## src/rtl/simple_fifo_reader.sv

```systemverilog
// simple_fifo_reader: drains simple_fifo into a valid/ready stream through a
// 2-entry prefetch buffer, flags burst ends with m_last and counts words delivered.
`default_nettype none

module simple_fifo_reader #(
    parameter int WIDTH     = 64,
    parameter int BURST_LEN = 8,
    parameter int CNT_WIDTH = 32
) (
    input  logic                 clk,
    input  logic                 reset,
    input  logic                 enable,
    output logic                 fifo_re,
    input  logic [WIDTH-1:0]     fifo_dout,
    input  logic                 fifo_empty,
    output logic [WIDTH-1:0]     m_data,
    output logic                 m_valid,
    output logic                 m_last,
    input  logic                 m_ready,
    output logic [CNT_WIDTH-1:0] words_out,
    output logic                 busy
);

    localparam int            BW       = (BURST_LEN > 1) ? $clog2(BURST_LEN) : 1;
    localparam logic [BW-1:0] LAST_IDX = BW'(BURST_LEN - 1);

    logic [1:0]       buf_count;
    logic             inflight;
    logic [WIDTH-1:0] skid_data;
    logic [BW-1:0]    burst_cnt;

    logic             pop;
    logic [2:0]       occupancy;
    logic [1:0]       count_next;
    logic [BW-1:0]    burst_next;

    assign pop       = m_valid & m_ready;
    // Words held or pending after this edge; a read is only issued if it will fit.
    assign occupancy = {1'b0, buf_count} + {2'b00, inflight} - {2'b00, pop};
    assign fifo_re   = reset & enable & ~fifo_empty & (occupancy < 3'd2);

    always_comb begin
        count_next = buf_count;
        case ({inflight, pop})
            2'b10:   if (buf_count != 2'd2) count_next = buf_count + 2'd1;
            2'b01:   count_next = buf_count - 2'd1;
            default: count_next = buf_count;
        endcase
    end

    always_comb begin
        burst_next = burst_cnt;
        if (pop) begin
            burst_next = (burst_cnt == LAST_IDX) ? '0 : burst_cnt + BW'(1);
        end
    end

    always_ff @(posedge clk or negedge reset) begin
        if (!reset) begin
            buf_count <= 2'd0;
            inflight  <= 1'b0;
            burst_cnt <= '0;
            skid_data <= '0;
            m_data    <= '0;
            m_valid   <= 1'b0;
            m_last    <= 1'b0;
            words_out <= '0;
            busy      <= 1'b0;
        end else begin
            buf_count <= count_next;
            inflight  <= fifo_re;
            burst_cnt <= burst_next;
            m_valid   <= (count_next != 2'd0);
            m_last    <= (count_next != 2'd0) && (burst_next == LAST_IDX);
            busy      <= (count_next != 2'd0) || fifo_re;

            if (pop) begin
                words_out <= words_out + CNT_WIDTH'(1);
            end

            if (pop && (buf_count == 2'd2)) begin
                m_data <= skid_data;
            end

            // A captured word goes straight to the head when the head is free
            // (empty, or its only word is leaving); otherwise it queues behind.
            if (inflight) begin
                if ((buf_count == 2'd0) || ((buf_count == 2'd1) && pop)) begin
                    m_data <= fifo_dout;
                end else begin
                    skid_data <= fifo_dout;
                end
            end
        end
    end

endmodule

`default_nettype wire

```

## config.mk

```make
export PLATFORM = ihp-sg13g2
export DESIGN_NAME = simple_fifo_reader
export DESIGN_NICKNAME = d
export VERILOG_FILES = /design/src/rtl/simple_fifo_reader.sv
export SDC_FILE = /design/constraint.sdc
export NUM_CORES = 1
export LEC_CHECK = 0
export BUFFER_PORTS_ARGS = -buffer_cell sg13g2_buf_2
export CORE_UTILIZATION = 54
export DETAILED_ROUTE_END_ITERATION = 6
export GPL_ROUTABILITY_DRIVEN = 0
export PLACE_DENSITY = 0.8
export SKIP_LAST_GASP = 1
export SLEW_MARGIN = 20
export SYNTH_ARGS = -nofsm -noshare
export SYNTH_HDL_FRONTEND = slang
export SYNTH_SLANG_ARGS = --single-unit
```

## constraint.sdc

```tcl
create_clock -name clk -period 1.6 [get_ports clk]
set_input_delay 0.24 -clock clk [delete_from_list [all_inputs] [get_ports clk]]
set_output_delay 0.24 -clock clk [all_outputs]
set_load 0.05 [all_outputs]
```

==> results by stage <==
Synth:
- The main combinational cell family by area after synthesis is simple AND/OR/NAND/NOR gates.
- Summing the areas of all compound-gate instances in the mapped netlist gives 5.961% of the synthesized area.
- Averaged over all synthesized cells, the footprint is 22.06 um2.
- The net count after synthesis is 640.
- After technology mapping, the gate count stands at 571.
- The simple-gate share of the synthesized area is 12.29%.
- The number of synthesized register bits is 169.
- The post-synthesis share of cell area spent on xor and xnor gates is 4.150%.
- The netlist uses 23 different library cells.
- For this run, the number of Yosys warnings is 1.
- The sequential share of the synthesized area is 65.75%.
- After synthesis, the share of cell area in mux cells is 9.655%.
- The cell area after synthesis is 12590 um2.

Setup path:
- STA puts the critical path data arrival time at 1.28 ns.
- For the worst setup path, the data required time is 1.36 ns.
- The number of cells traversed by the worst register-to-register path is 5.
- The critical-path maximum fanout is 6.
- The source of the worst register-to-register timing path is words_out[5].
- The kind of end point of the critical path is an output pin.
- The critical path in this run is classified as flip-flop to output pin.
- STA classifies the critical path startpoint as a flip-flop.
- In this run the critical register-to-register path is captured at words_out[31].
- The worst register-to-register path has a setup slack of 0.10 ns.

Clocking:
- The clock reaches the later pin of the worst-skew pair after 0.37 ns.
- The root buffer cell chosen for the clock tree is buf_8.
- The total number of clock tree sinks is 169.
- The number of clock buffers added by TritonCTS is 49.
- The clock slew seen by the registers of the worst setup and hold paths is 0.03 ns.
- The post-cts hold buffer count is 0.
- The CTS tree is built.
- The H-tree depth is 5.
- The maximum count of clock buffers along a single path is 3.

Final layout:
- Cells with a size suffix above 1 make up 27.40% of the layout.
- In the layout the commonest cells are buf_2 (172), dfrbpq_1 (168), nand2_1 (141).
- The filler cells instantiated in the layout total 975.
- Compared with the post-synthesis result, the final layout area differs by 27.66%.
- The most frequent standard cell in the layout excluding fill and tap cells is buf_2.
- The number of inserted diodes is 0.
- The number of nets at the end of the flow is 905.

STA:
- Setup repair after global routing left no endpoint under its margin.
- The number of failing hold endpoints at the final stage is 0.
- For the pin with the worst max-slew slack, the measured transition is 0.3588 ns.
- The post-route clock skew is 0.007063 ns.
- The achievable clock frequency is 658.9 MHz.
- The max-fanout violation count was 1.
- After routing, the total negative slack on setup checks comes to 0 ns.
- The number of max-slew violations in the final report is 0.
- The clock period could shrink to 1.518 ns.
- Setup slack on the critical path of the routed design comes to 0.08227 ns.
- The worst pin sits at a relative slew slack of 85.69%.
- The number of failing setup endpoints in the final timing report is 0.
- After layout, the worst path uses 94.86% of the clock period.

Routing:
- The number of routed nets with antenna violations is 0.
- The post-route Metal2 wirelength is 14.07 mm.
- The total via count in the routed design is 5262.
- Wire segments on Metal4 add up to 408 um in the final route.
- After detailed routing, the number of remaining DRC violations is 0.
- The first-pass iteration count of the detailed router is 4.
- After detailed routing, the total wire length is 25.36 mm.
- Dividing the detail-routed wire length by the instance count gives 30.09 um.
- Using the TritonRoute via totals, the vias-per-cell ratio works out to 6.242.
- After the first detailed-routing iteration, the DRC count stood at 356.
- The Metal3 wire length is 10.87 mm.

Min path:
- The cell count of the worst hold path is 3.
- For hold timing, the worst endpoint is m_data[53].
- In this run the most critical hold path is launched from fifo_dout[53].
- The min-delay analysis places its worst path in the category input pin to flip-flop.

Placement:
- Input and output buffers added on the ports amount to 168.
- The worst setup slack before clock tree synthesis is 0.09840 ns.
- Detailed placement ended at an HPWL of 19.23 mm.

Outcome:
- The flow ran to the end, but the final reports show violations.
- The checks that failed: max-fanout violations.

Floorplan:
- The overall die area is 35240 um2.
- The starting utilization of the core area is 54.74%.
- The flow inserted 0 tap cells.
- The width of the die is 187.7 um.
- The number of rows in the core area is 40.
- The overall die height is 187.7 um.
- The region available for standard cell placement spans 23010 um2.
- 169 I/O pins were placed.

GRT:
- Entering global routing, the biggest net connects 17 pins.
- The residual overflow from global routing is 0.
- For this run, the total global-route usage over all layers was measured as 9.628%.
- The number of global-route vias before repair was 5514.
- The initial antenna violation count was 0.
- The first global-routing pass estimated 39.32 mm of wire.

Power and ir drop:
- Summed over all cells, the static leakage comes to 569.6 nW.
- IR analysis of the VDD net gives a maximum drop of 11.54 mV.
- The ratio of total power to cell area is 1023 nW/um2.

Run:
- The max-cap violation count is 0.
[timing repair]
item,4_1_cts,5_1_grt
cloned,0,0
endpoints found under the setup margin,1,1
pin swaps,2,3
gates resized for setup,2,1
setup buffers,2,2
[cell families after synthesis]
family	Yosys count
AOI/OAI and AO/OA	70
xor gates and xnor gates	36
buffers and inverters	38
DFF	169
muxes	67
and+or+nand+nor	191
[power breakdown]
group | switching (mW) | internal (mW)
logic | 2.24 | 1.31
clock network | 1.36 | 2.98
registers | 0.609 | 7.94
[flip-flops by register name, indices dropped and copies added (netlist names), 2 cells and up]
name       flops
buf_count      2
burst_cnt      3
m_data        64
skid_data     64
words_out     32
[how the worst max path moves through the flow]
stage / start / to / slack, ns / depth (start not counted)
3_5_place_dp: m_ready / words_out[31] / 0.1 / 6
4_1_cts: m_valid / fifo_re / 0.02 / 5
6_report: m_valid / fifo_re / 0.08 / 5
5_1_grt: m_valid / fifo_re / 0.006 / 5
3_3_place_gp: m_ready / words_out[31] / 0.22 / 6
2_1_floorplan: m_valid / busy / 0.03 / 6
[Yosys cell counts]
cell type  count  area (um2)
o21ai_1        2       18.14
nand2_1      142        1031
and2_1         9       81.65
and4_1         6       87.09
a22oi_1       65       705.2
nor3_1         3       27.22
mux2_1        67        1216
nor2b_1        2       18.14
nor4_1         1       10.89
buf_2          3       27.22
a21oi_1        3       27.22
nor2_1         3       21.77
dfrbpq_1     169        8279
and4_2         1       16.33
and3_1         3       38.10
nand3_1       11       99.79
xnor2_1       25       362.9
inv_1          3       16.33
nor4_2         1       21.77
or2_1          2       18.14
buf_1         32       232.2
nand4_1        7       76.20
xor2_1        11       159.7
[worst max-delay path: stages (launching register included)]
cell and delay [ns]:
dfrbpq_2 0.21, nand2_2 0.07, or2_1 0.13, mux2_1 0.14, nor4_2 0.21, buf_8 0.14
[metrics by stage]
step | hold WS [ns] | total power [mW] | utilization (%) | area (um2) | cells
2_1_floorplan | 0.2589 | 10.87 | - | 12610 | 571
3_3_place_gp | 0.2739 | 11.96 | 62.93 | 14480 | 781
3_5_place_dp | 0.2707 | 12.13 | 62.93 | 14480 | 781
4_1_cts | 0.004436 | 16.51 | 69.81 | 16060 | 841
5_1_grt | 0.03252 | 17.06 | 69.88 | 16080 | 843
6_report | 0.06663 | 16.45 | 69.88 | 16080 | 843
[metal layers]
metal   vias to the layer above  share of wire [%]  track usage [%]
Metal1                     2671                  -                -
Metal2                     2477                 55            25.13
Metal3                      108                 43            14.57
Metal4                        6                1.6          0.02521
Metal5                        -              0.043                0
[final cells by class]
| cell class | count | area [um2] | area share [%] |
|---|---|---|---|
| sequential | 169 | 8281 | 51.51 |
| clock inverter | 9 | 48.99 | 0.3047 |
| multi-input combinational | 364 | 4053 | 25.21 |
| inverter | 3 | 16.33 | 0.1016 |
| clock buffer | 49 | 1504 | 9.356 |
| timing repair buffer | 249 | 2174 | 13.52 |
Power figures use the tool's default switching activity.
